**src/rtl/pc_sequencer.sv**
```systemverilog
// Program-address sequencer: 12-bit PC with increment/jump/call/return and a
// small hardware return-address stack. All outputs are registered.
module pc_sequencer #(
    parameter int unsigned        ADDR_W       = 12,
    parameter int unsigned        STACK_DEPTH  = 8,
    parameter logic [ADDR_W-1:0]  RESET_VECTOR = '0
) (
    input  logic              clk,
    input  logic              rst,
    input  logic              en,
    input  logic              stall,
    input  logic              jump,
    input  logic              call,
    input  logic              ret,
    input  logic [ADDR_W-1:0] target_addr,
    output logic [ADDR_W-1:0] pc_out,
    output logic              stack_full,
    output logic              stack_empty,
    output logic              stack_err
);

    localparam int unsigned IdxW = $clog2(STACK_DEPTH);
    localparam int unsigned SpW  = IdxW + 1;
    localparam logic [SpW-1:0] SpFull = SpW'(STACK_DEPTH);

    logic [ADDR_W-1:0] pc_q, pc_d;
    logic [SpW-1:0]    sp_q, sp_d;
    logic              full_q, full_d;
    logic              empty_q, empty_d;
    logic              err_q, err_d;
    logic              push;

    logic [ADDR_W-1:0] stack_q [STACK_DEPTH];

    logic [ADDR_W-1:0] pc_inc;
    logic [IdxW-1:0]   push_idx;
    logic [IdxW-1:0]   top_idx;
    logic [SpW-1:0]    sp_dec;

    assign pc_inc   = pc_q + ADDR_W'(1);
    assign sp_dec   = sp_q - SpW'(1);
    assign push_idx = sp_q[IdxW-1:0];
    assign top_idx  = sp_dec[IdxW-1:0];

    // Next-state: stall > ret > call > jump > en > hold.
    always_comb begin
        pc_d  = pc_q;
        sp_d  = sp_q;
        err_d = err_q;
        push  = 1'b0;
        if (stall) begin
            pc_d = pc_q;
        end else if (ret) begin
            if (!empty_q) begin
                pc_d = stack_q[top_idx];
                sp_d = sp_dec;
            end else begin
                // Underflow still advances so the program does not lock up.
                err_d = 1'b1;
                pc_d  = pc_inc;
            end
        end else if (call) begin
            pc_d = target_addr;
            if (!full_q) begin
                push = 1'b1;
                sp_d = sp_q + SpW'(1);
            end else begin
                err_d = 1'b1;
            end
        end else if (jump) begin
            pc_d = target_addr;
        end else if (en) begin
            pc_d = pc_inc;
        end
        full_d  = (sp_d == SpFull);
        empty_d = (sp_d == '0);
    end

    // PC, stack pointer and flag registers with synchronous reset.
    always_ff @(posedge clk) begin
        if (rst) begin
            pc_q    <= RESET_VECTOR;
            sp_q    <= '0;
            full_q  <= 1'b0;
            empty_q <= 1'b1;
            err_q   <= 1'b0;
        end else begin
            pc_q    <= pc_d;
            sp_q    <= sp_d;
            full_q  <= full_d;
            empty_q <= empty_d;
            err_q   <= err_d;
        end
    end

    // Return-address storage; contents need no reset since sp gates reads.
    always_ff @(posedge clk) begin
        if (!rst && push) begin
            stack_q[push_idx] <= pc_inc;
        end
    end

    assign pc_out      = pc_q;
    assign stack_full  = full_q;
    assign stack_empty = empty_q;
    assign stack_err   = err_q;

endmodule

```
**config.mk**
```make
export PLATFORM = ihp-sg13g2
export DESIGN_NAME = pc_sequencer
export DESIGN_NICKNAME = d
export VERILOG_FILES = /design/src/rtl/pc_sequencer.sv
export SDC_FILE = /design/constraint.sdc
export NUM_CORES = 1
export LEC_CHECK = 0
export BUFFER_PORTS_ARGS = -buffer_cell sg13g2_buf_2
export CORE_MARGIN = 20
export CORE_UTILIZATION = 60
export CTS_CLUSTER_DIAMETER = 30
export CTS_CLUSTER_SIZE = 4
export DETAILED_ROUTE_END_ITERATION = 10
export HOLD_SLACK_MARGIN = 0.15
export MAX_ROUTING_LAYER = Metal4
export PLACE_DENSITY = 0.81
export SLEW_MARGIN = 0
export SYNTH_ARGS = -nofsm -noshare
export SYNTH_HDL_FRONTEND = slang
export SYNTH_SLANG_ARGS = --single-unit
```
**constraint.sdc**
```tcl
create_clock -name clk -period 1.4 [get_ports clk]
set_input_delay 0.35 -clock clk [delete_from_list [all_inputs] [get_ports clk]]
set_output_delay 0.35 -clock clk [all_outputs]
set_load 0.005 [all_outputs]
```
**Word-level counts from Yosys, hierarchy flattened**

Memories as Yosys holds them, arrays and structs flattened.
Cells that the tools add are included.

- Register bits after elaboration: 19
- Bits in writable memories: 96
- Input bits: 19
- Output and inout bits: 15
- Word-level logic and storage cells: 40
- Memories kept: 1

- $add $sub $neg: 3
- Equal/unequal tests: 2
- Mux-type cells: 20
- Bitwise operators: 1
- Reduce and logical (&&, ||, !) cells: 8

Memories:

| memory | depth | width | read ports | clocked after Yosys merged registers in | write ports | line | RTL |
|---|---|---|---|---|---|---|---|
| stack_q | 8 | 12 | 1 | 0 | 1 | 33 | `logic [ADDR_W-1:0] stack_q [STACK_DEPTH];` |

Operator list:

| kind | number |
|---|---|
| two-way mux 12 bit | 5 |
| two-way mux 4 bit | 5 |
| adder 12 x 1 -> 12 bit, second input constant | 1 |
| two-way mux 1 bit | 10 |
| adder 4 x 1 -> 4 bit, second input constant | 1 |
| == test 4 bit, second input constant | 1 |
| logical NOT 4 bit | 1 |
| AND reduction 4 bit | 1 |
| nonzero test 2 bit | 2 |
| nonzero test 4 bit | 1 |
| subtractor 4 x 1 -> 4 bit, second input constant | 1 |
| != test 2 x 1 -> 1 bit, second input constant | 1 |
| AND reduction 2 bit | 1 |
| logical AND 1 bit | 1 |
| logical NOT 1 bit | 1 |
| NOT 1 bit | 1 |

**Logic depth before layout (Yosys ltp)**

Gate-level depths: netlist of the first run.

- Depth in word-level cells: 7
- Mapped depth: 9
- Mapped depth without buffers: 5

**Worst setup path before layout of the first run**

Ideal clock, no wire load.

- Path type: input to register
- From: in ret
- To: mem stack_q[5][9]
- Library setup time: 0.136 ns
- Data arrival time: 1.160 ns
- Required time: 1.264 ns
- Slack: 0.104 ns
- Cell stages on the path: 7
- Path buffers: 3
- Cells stage by stage: buf_4 > nand2b_1 > nor4_2 > and3_1 > buf_2 > buf_4 > a21oi_1

- Word-level cells in the longest chain between the ends: 5

Ends and longest elaborated chain:

| element | line | RTL |
|---|---|---|
| start, declared | 14 | `input logic ret,` |
| two-way mux 1 bit | 53 | `end else if (ret) begin` |
| two-way mux 1 bit | 51 | `if (stall) begin` |
| logical AND 1 bit | 98 | `if (!rst && push) begin` |
| two-way mux 1 bit | 98 |  |
| two-way mux 1 bit (implied by the code) | 99 | `stack_q[push_idx] <= pc_inc;` |
| end, declared | 33 |  |

Every way passes these cells.

**Worst setup path in the final report of the first run**

- From: reg sp_q[1]
- To: reg pc_q[5] (netlist: pc_out[5])

- Word-level cells in the longest chain between the ends: 4

Ends and longest elaborated chain:

| element | line | RTL |
|---|---|---|
| start, declared | 27 | `logic [SpW-1:0] sp_q, sp_d;` |
| start signal, assigned | 89 | `sp_q <= sp_d;` |
| subtractor 4 x 1 -> 4 bit | 41 | `assign sp_dec = sp_q - SpW'(1);` |
| memory read (8 x 12 bit) | n/a |  |
| two-way mux 12 bit | 54 | `if (!empty_q) begin` |
| two-way mux 12 bit | 53 |  |
| end signal, assigned | 88 | `pc_q <= pc_d;` |
| end, declared | 26 | `logic [ADDR_W-1:0] pc_q, pc_d;` |

Every way passes these cells.
A chain may end at the register's enable or synchronous reset.

==> results.sh, run 1 <==
export IMPL_rows=34
export IMPL_r2r_end="pc_out[5]"
export IMPL_clk_pin_slew_ps=40
export IMPL_drtAntennaViolNets=0
export IMPL_synthFlopType="dfrbpq_1"
export IMPL_hold_class="primary input to flip-flop"
export IMPL_reg2reg_depth=7
export IMPL_critPathSlowestCell="dfrbpq_1"
export IMPL_ir_worst_vdd_v=0.0185
export IMPL_syn_inst=633
export IMPL_final_max_slew_viol_count=0
export IMPL_p_int_mw=6.95
export IMPL_final_util_pct=76.8
export IMPL_drtIter0Drc=320
export IMPL_drive_gt1_share_pct=15.1
export IMPL_grt_pass1_wl_mm=36.3
export IMPL_clock_latency_ps=430
export IMPL_switchingPower_mw=1.69
export IMPL_place_ws_ps=-16.1
export IMPL_finalSetupViolCount=0
export IMPL_arrival_ps=1640
export IMPL_clk_path_buf_depth=3
export IMPL_p_clk_share_pct=32.3
export IMPL_drv_fanout=1
export IMPL_routed_wl_mm=23.2
export IMPL_finalNetCount=888
export IMPL_cp_max_fo=8
export IMPL_startpoint_type="flip-flop"
export IMPL_area_growth_pct=22.3
export IMPL_top_level_ports=34
export IMPL_place_congestion=0.581
export IMPL_place_area_sq_mm=0.0122
export IMPL_holdPathStages=3
export IMPL_wl_per_cell_um=26.4
export IMPL_p_per_area_mw_per_mm2=653
export IMPL_critPathBufInv=2
export IMPL_synth_top_area_share_pct=52.1
export IMPL_power_frac_comb_pct=9.3
export IMPL_worstSetupEndpointType="flip-flop"
export IMPL_num_vias=5390
export IMPL_post_route_period_util_pct=96.3
export IMPL_dieArea_sq_mm=0.0304
export IMPL_grt_start_max_net_pins=17
export IMPL_numPortBuffers=33
export IMPL_core_area_sq_mm=0.0172
export IMPL_cts_tree="built"
export IMPL_tns_ps=0
export IMPL_cp_required_ps=1690
export IMPL_skew_ps=9.14
export IMPL_max_freq_ghz=0.742
export IMPL_grt_pass1_vias=5303
export IMPL_postLayoutCellArea_sq_mm=0.0132
export IMPL_finalWorstSetupSlack_ps=51.6
export IMPL_die_w_um=174
export IMPL_ys_types=35
export IMPL_syn_area_sq_mm=0.0108
export IMPL_cpMostUsedCell="a221oi_1"
export IMPL_clockRootBuffer="buf_4"
export IMPL_hold_viol_final=0
export IMPL_ys_top_cells_by_area="dfrbpq_1, a21oi_1, o21ai_1"
export IMPL_dieHeight_um=174
export IMPL_maxCapViolations=0
export IMPL_cp_slowest_stage_delay_ps=270
export IMPL_ys_seq_elements=115
export IMPL_min_from="target_addr[2]"
export IMPL_viasPerCell=6.13
export IMPL_hold_end="pc_out[2]"
export IMPL_cts_htree_levels=5
export IMPL_most_common_layout_cells="tiehi, dfrbpq_1, a21oi_1, nor2_1, o21ai_1"
export IMPL_yosysWarningCount=1
export IMPL_grt_ovfl_total=0
export IMPL_antenna_found_initial=0
export IMPL_path_cells="buf_1 -> nor2b_2 -> buf_2 -> a22oi_1 -> o21ai_1 -> a221oi_1 -> a221oi_1"
export IMPL_cts_buffers=49
export IMPL_worstReg2RegStart="sp_q[1]"
export IMPL_worst_path_stages=7
export IMPL_status="complete, but fails checks"
export IMPL_worstSetupPathType="flip-flop to flip-flop"
export IMPL_synth_top_area_cell="dfrbpq_1"
export IMPL_initial_core_util_pct=62.8
export IMPL_violations="fanout limit"
export IMPL_leakage_nw=342
export IMPL_maxSlewHeadroom_pct=90.5
export IMPL_fillers=685
export IMPL_clkSinkCount=115
export IMPL_swShare_pct=19.5
export IMPL_mostFrequentLayoutCell="tiehi"
export IMPL_syn_area_per_cell_sq_um=17.1
export IMPL_drc=0
export IMPL_first_pass_iters=5
export IMPL_synth_seq_area_share_pct=52.1
export IMPL_taps=0
export IMPL_whs_ps=190
export IMPL_worstMarginPinSlew_ps=237
export IMPL_ff2ff_setup_slack_ps=50
export IMPL_period_needed_ps=1350
export IMPL_pwr_share_seq_pct=58.5
export IMPL_insertedDiodeCount=0
export IMPL_crit_family="compound AO/OA/AOI/OAI gates"
export IMPL_dpl_hpwl_mm=17.0
export IMPL_grt_use_total_pct=14.4
[worst min-delay path: stages]
cell	delay (ps)
buf_2	50
a221oi_1	60
a221oi_1	80
[cells by family (layout without fill, tap and decap cells)]
| group | Yosys count | in the layout | share of synthesized area (%) |
|---|---|---|---|
| xor gates and xnor gates | 13 | 13 | 1.75 |
| AOI/OAI and AO/OA | 197 | 197 | 18.4 |
| buffers and inverters | 81 | 214 | 7.37 |
| DFF | 115 | 115 | 52.1 |
| muxes | 19 | 19 | 4.11 |
| and+or+nand+nor | 207 | 207 | 16.2 |
| other | 1 | 115 | 0.0671 |
[how the worst max path moves through the flow]
stage	to	startpoint	slack (ps)
final	pc_out[5]	sp_q[1]	50
after global routing	pc_out[5]	sp_q[1]	-6
after CTS	stack_empty	sp_q[1]	7
after detailed placement	stack_q[6][11]	ret	-20
after global placement	stack_q[1][9]	ret	10
after floorplan	stack_q[5][9]	ret	100
[routing by layer]
layer / track usage, % / up-vias / wire length, um
Metal1: - / 2667 / -
Metal2: 26.7 / 2478 / 12100
Metal3: 15.4 / 245 / 9620
Metal4: 0.592 / 0 / 1520
Metal5: - / - / 0
[power groups by stage]
stage,combinational (mW),sequential [mW],clock (mW)
finish,0.800,5.05,2.79
global route,0.885,5.07,2.95
CTS,0.774,5.04,2.77
detailed placement,0.762,5.09,0
global placement,0.736,5.08,0
floorplan,0.553,5.02,0
[cells in the mapped netlist (11+ instances only)]
| cell type | instances |
|---|---|
| mux2_1 | 14 |
| and2_1 | 20 |
| buf_1 | 20 |
| nand3_1 | 11 |
| buf_2 | 22 |
| xnor2_1 | 12 |
| inv_1 | 21 |
| dfrbpq_1 | 115 |
| o21ai_1 | 70 |
| buf_4 | 12 |
| a21oi_1 | 76 |
| nor2_1 | 74 |
| a21o_1 | 11 |
| a221oi_1 | 24 |
| nand2_1 | 51 |
| a22oi_1 | 16 |
[flip-flops by register name (all words and copies together) (netlist names)]
register,count
stack_q,96
pc_out,12
sp_q,4
stack_empty,1
stack_err,1
stack_full,1
[layout make-up]
type                       instances  area (sq um)  share of cell area [%]
multi-input combinational        436          4390                    33.2
sequential                       115          5640                    42.6
inverter                          21           116                   0.878
timing repair buffer             131          1320                    9.98
tie                              115           835                    6.31
clock inverter                    13          70.8                   0.535
clock buffer                      49           856                    6.48
[per-stage QoR]
step / power (mW) / std cells
floorplan: 5.57 / 747
global placement: 5.82 / 814
detailed placement: 5.85 / 814
CTS: 8.59 / 877
global route: 8.90 / 880
finish: 8.63 / 880
[timing repair]
item / CTS / global route
resized for setup: 0 / 8
hold buffers: 1 / 0
setup endpoints to repair: 0 / 9
endpoints found under the hold margin: 1 / 0
setup buffers: 0 / 3
Power figures use the tool's default switching activity.
==> run 2: changes to the inputs <==
--- a/config.mk
+++ b/config.mk
@@ -7,13 +7,13 @@
 export LEC_CHECK = 0
 export BUFFER_PORTS_ARGS = -buffer_cell sg13g2_buf_2
 export CORE_MARGIN = 20
-export CORE_UTILIZATION = 60
+export CORE_UTILIZATION = 55
 export CTS_CLUSTER_DIAMETER = 30
 export CTS_CLUSTER_SIZE = 4
 export DETAILED_ROUTE_END_ITERATION = 10
 export HOLD_SLACK_MARGIN = 0.15
 export MAX_ROUTING_LAYER = Metal4
-export PLACE_DENSITY = 0.81
+export PLACE_DENSITY = 0.75
 export SLEW_MARGIN = 0
 export SYNTH_ARGS = -nofsm -noshare
 export SYNTH_HDL_FRONTEND = slang
==> results.sh, run 2 (synthesized netlist as in run 1, its figures left out) <==
export IMPL_status="complete, but fails checks"
export IMPL_violations="fanout limit"
export IMPL_cp_required_ps=1620
export IMPL_routed_wl_mm=22.6
export IMPL_place_area_sq_mm=0.0124
export IMPL_drv_fanout=1
export IMPL_grt_pass1_wl_mm=36.1
export IMPL_place_congestion=0.662
export IMPL_dieHeight_um=180
export IMPL_clock_latency_ps=370
export IMPL_drtIter0Drc=319
export IMPL_taps=0
export IMPL_antenna_found_initial=0
export IMPL_clk_path_buf_depth=3
export IMPL_leakage_nw=426
export IMPL_post_route_period_util_pct=94.0
export IMPL_grt_ovfl_total=0
export IMPL_p_per_area_mw_per_mm2=759
export IMPL_grt_use_total_pct=13.2
export IMPL_post_place_cells=821
export IMPL_top_level_ports=34
export IMPL_startpoint_type="flip-flop"
export IMPL_dieArea_sq_mm=0.0325
export IMPL_clk_pin_slew_ps=20
export IMPL_largest_register_ffs=96
export IMPL_arrival_ps=1540
export IMPL_cts_htree_levels=5
export IMPL_rsz0062_at_grt="no"
export IMPL_hold_class="primary input to flip-flop"
export IMPL_grt_start_max_net_pins=17
export IMPL_most_common_layout_cells="tiehi, dfrbpq_1, a21oi_1, nor2_1, o21ai_1"
export IMPL_area_growth_pct=29.1
export IMPL_hold_viol_final=0
export IMPL_finalNetCount=891
export IMPL_cp_max_fo=8
export IMPL_multiInputGateArea_sq_mm=0.00437
export IMPL_grt_pass1_vias=5443
export IMPL_ir_worst_vdd_v=0.00927
export IMPL_num_vias=5384
export IMPL_finalSetupViolCount=0
export IMPL_skew_ps=8.55
export IMPL_mostFrequentLayoutCell="tiehi"
export IMPL_rows=36
export IMPL_postLayoutCellArea_sq_mm=0.0140
export IMPL_dpl_hpwl_mm=16.9
export IMPL_switchingPower_mw=1.94
export IMPL_core_area_sq_mm=0.0190
export IMPL_drive_gt1_share_pct=14.8
export IMPL_numPortBuffers=33
export IMPL_regMostFlops="stack_q"
export IMPL_clkSinkCount=115
export IMPL_viasPerCell=6.10
export IMPL_instances_no_fill=883
export IMPL_p_int_mw=8.65
export IMPL_wl_per_cell_um=25.6
export IMPL_cts_hold_buf=0
export IMPL_final_max_slew_viol_count=0
export IMPL_path_cells="buf_8 -> nor2b_1 -> buf_1 -> and3_2 -> buf_8 -> buf_1 -> nor2_1 -> a21oi_1"
export IMPL_max_freq_ghz=0.760
export IMPL_first_pass_iters=4
export IMPL_cts_buffers=49
export IMPL_drc=0
export IMPL_worstSetupEndpointType="flip-flop"
export IMPL_final_util_pct=73.4
export IMPL_power_total_mw=10.6
export IMPL_cts_tree="built"
export IMPL_insertedDiodeCount=0
export IMPL_postCtsSetupBuffers=0
export IMPL_power_frac_comb_pct=7.6
export IMPL_maxCapViolations=0
export IMPL_maxSlewHeadroom_pct=89.8
export IMPL_seqCellArea_sq_mm=0.00564
export IMPL_p_clk_share_pct=44.7
export IMPL_worstSetupPathType="flip-flop to flip-flop"
export IMPL_fillers=803
export IMPL_cp_slowest_stage_delay_ps=260
export IMPL_pwr_share_seq_pct=47.6
export IMPL_critPathSlowestCell="dfrbpq_1"
export IMPL_die_w_um=180
export IMPL_clockRootBuffer="buf_8"
export IMPL_swShare_pct=18.3
export IMPL_drtAntennaViolNets=0
export IMPL_initial_core_util_pct=56.9
export IMPL_period_needed_ps=1320
export IMPL_worstMarginPinSlew_ps=257
run 2: cell types whose count changed in the layout (fill, tap and decap cells not counted), sizes merged:
| cell | delta |
|---|---|
| dlygate4sd3 | -1 |
| buf | +4 |
run 2: path summary, 6_finish.rpt:
path,from,endpoint,slack (ps),cells after the start
worst max-delay path,sp_q[1],stack_q[6][4],80,8
worst min register to register,stack_q[2][11],stack_q[2][11],280,2
worst max register to register,sp_q[1],stack_q[6][4],80,8
worst min-delay path,target_addr[1],pc_out[1],270,3
run 2: power by group through the flow:
stage | registers, mW | logic (mW) | clock network (mW)
3_3_place_gp | 5.06 | 0.754 | 0
6_report | 5.04 | 0.805 | 4.74
5_1_grt | 5.07 | 0.893 | 4.93
4_1_cts | 5.04 | 0.791 | 4.75
3_5_place_dp | 5.07 | 0.781 | 0
2_1_floorplan | 5.02 | 0.553 | 0
run 2: layout make-up:
| class | instances | area share, % |
|---|---|---|
| Inverter | 21 | 0.819 |
| Multi-Input combinational cell | 436 | 31.3 |
| Tie cell | 115 | 5.98 |
| Timing Repair Buffer | 134 | 10.2 |
| Sequential cell | 115 | 40.4 |
| Clock inverter | 13 | 0.507 |
| Clock buffer | 49 | 10.8 |
run 2: repair_timing:
| action | CTS | global route |
|---|---|---|
| setup endpoints to repair | 2 | 11 |
| gates resized for setup | 1 | 6 |
| pin swaps | 0 | 1 |
run 2: per-layer routing:
metal	track usage, %	up-vias	wire length (um)
Metal3	15.4	213	10100
Metal1	-	2677	-
Metal5	-	-	0
Metal2	23.3	2494	11300
Metal4	0.274	0	1200
run 2: stage by stage:
stage	setup WS (ps)	hold WS (ps)	setup TNS, ps
after global placement	-21.5	269	-165
after floorplan	104	260	0
final	83.9	273	0
after detailed placement	-53.5	275	-703
after CTS	67.9	261	0
after global routing	1.81	256	0
run 2: worst max-delay path, delay by kind of cell (launching register included):
family          cells  cell delay [ps]
buf+inv             4              460
flops               1              260
compound gates      1               90
simple gates        3              370
==> run 3: changes to the inputs <==
--- a/config.mk
+++ b/config.mk
@@ -6,9 +6,10 @@
 export NUM_CORES = 1
 export LEC_CHECK = 0
 export BUFFER_PORTS_ARGS = -buffer_cell sg13g2_buf_2
+export CORE_ASPECT_RATIO = 1.25
 export CORE_MARGIN = 20
 export CORE_UTILIZATION = 55
-export CTS_CLUSTER_DIAMETER = 30
+export CTS_CLUSTER_DIAMETER = 40
 export CTS_CLUSTER_SIZE = 4
 export DETAILED_ROUTE_END_ITERATION = 10
 export HOLD_SLACK_MARGIN = 0.15
==> results.sh, run 3 (synthesized netlist as in run 1, its figures left out) <==
export IMPL_arrival_ps=1580
export IMPL_worstSetupEndpointType="flip-flop"
export IMPL_first_pass_iters=5
export IMPL_cts_tree="built"
export IMPL_clk_pin_slew_ps=20
export IMPL_largest_register_ffs=96
export IMPL_grt_ovfl_total=0
export IMPL_worstMarginPinSlew_ps=269
export IMPL_rows=40
export IMPL_cp_slowest_stage_delay_ps=240
export IMPL_antenna_found_initial=0
export IMPL_drtIter0Drc=383
export IMPL_worstSetupPathType="flip-flop to flip-flop"
export IMPL_hold_viol_final=0
export IMPL_die_w_um=165
export IMPL_drc=0
export IMPL_cts_htree_levels=5
export IMPL_area_growth_pct=27.5
export IMPL_viasPerCell=6.18
export IMPL_grt_pass1_wl_mm=35.5
export IMPL_routed_wl_mm=23.0
export IMPL_maxSlewHeadroom_pct=89.3
export IMPL_cts_hold_buf=0
export IMPL_skew_ps=9.71
export IMPL_max_freq_ghz=0.735
export IMPL_dpl_hpwl_mm=17.1
export IMPL_clkSinkCount=115
export IMPL_dieArea_sq_mm=0.0325
export IMPL_ir_worst_vdd_v=0.0129
export IMPL_tns_ps=0
export IMPL_core_area_sq_mm=0.0189
export IMPL_clk_path_buf_depth=3
export IMPL_place_congestion=0.644
export IMPL_post_route_period_util_pct=97.2
export IMPL_cp_max_fo=6
export IMPL_ff2ff_setup_slack_ps=40
export IMPL_top_level_ports=34
export IMPL_most_common_layout_cells="tiehi, dfrbpq_1, a21oi_1, nor2_1, o21ai_1"
export IMPL_drtAntennaViolNets=0
export IMPL_num_vias=5406
export IMPL_leakage_nw=421
export IMPL_numPortBuffers=33
export IMPL_violations="fanout limit"
export IMPL_drv_fanout=1
export IMPL_finalSetupViolCount=0
export IMPL_grt_pass1_vias=5255
export IMPL_cp_required_ps=1620
export IMPL_post_place_cells=812
export IMPL_clockRootBuffer="buf_8"
export IMPL_p_per_area_mw_per_mm2=770
export IMPL_metal3_length_mm=9.65
export IMPL_dieHeight_um=197
export IMPL_taps=0
export IMPL_wirelength_metal2_mm=11.7
export IMPL_startpoint_type="flip-flop"
export IMPL_finalNetCount=883
export IMPL_hold_class="primary input to flip-flop"
export IMPL_crit_family="compound AO/OA/AOI/OAI gates"
export IMPL_dr_wl_metal4_mm=1.66
export IMPL_insertedDiodeCount=0
export IMPL_wl_per_cell_um=26.3
export IMPL_maxCapViolations=0
export IMPL_instances_no_fill=875
export IMPL_critPathBufInv=3
export IMPL_cts_buffers=49
export IMPL_path_cells="buf_1 -> inv_1 -> buf_1 -> o21ai_1 -> a221oi_1 -> a221oi_1"
export IMPL_period_needed_ps=1360
export IMPL_grt_use_total_pct=13.3
export IMPL_initial_core_util_pct=57.3
export IMPL_clock_latency_ps=370
export IMPL_critPathSlowestCell="dfrbpq_1"
export IMPL_mostFrequentLayoutCell="tiehi"
export IMPL_final_max_slew_viol_count=0
export IMPL_rsz0062_at_grt="no"
export IMPL_grt_start_max_net_pins=17
export IMPL_drive_gt1_share_pct=15.4
export IMPL_status="complete, but fails checks"
export IMPL_regMostFlops="stack_q"
[run 3: final timing paths]
path	to	start	cells after the start
worst max-delay path	pc_out[5]	sp_q[1]	6
worst min-delay path	pc_out[1]	target_addr[1]	3
worst max register to register	pc_out[5]	sp_q[1]	6
worst min register to register	stack_q[1][5]	stack_q[1][5]	2
[run 3: report_power, final]
group,internal (mW),switching [mW]
Clock,3.41,1.35
Sequential,4.90,0.151
Combinational,0.335,0.469
Total,8.65,1.97
[run 3: what timing repair did]
item                                    in CTS  in global routing
endpoints found under the setup margin       0                 53
gates resized for setup                      0                 10
setup buffers                                0                  2
[run 3: worst reg2reg max path: stages, from the launching register on]
cell and delay [ps]:
dfrbpq_1 240, buf_1 190, inv_1 70, buf_1 170, o21ai_1 240, a221oi_1 140, a221oi_1 170
[run 3: cell type report]
cell class	instances	area, sq um
tie cells	115	835
flip-flops and latches	115	5640
clock buffers	49	1500
inverters	21	114
repair buffers	126	1240
multi-input cells	436	4380
clock inverters	13	70.8
fillers	816	5090
[run 3: per-layer routing]
layer / global-route usage [%] / vias up / part of all wire, %
Metal1: - / 2653 / -
Metal5: - / - / 0
Metal3: 14.7 / 263 / 42
Metal2: 24.7 / 2490 / 51
Metal4: 0.340 / 0 / 7.2
[run 3: metrics by stage]
stage          cell area [sq um]  utilization, %  total power, mW  hold WS, ps  setup WS [ps]
4_1_cts                    13700            72.8             10.6          246           17.9
6_report                   13800            73.0             10.6          263           39.2
3_3_place_gp               12200            64.5             5.82          272          -52.0
3_5_place_dp               12200            64.5             5.85          276           -113
2_1_floorplan              11600               -             5.57          260            104
5_1_grt                    13800            73.0             10.9          252           3.66
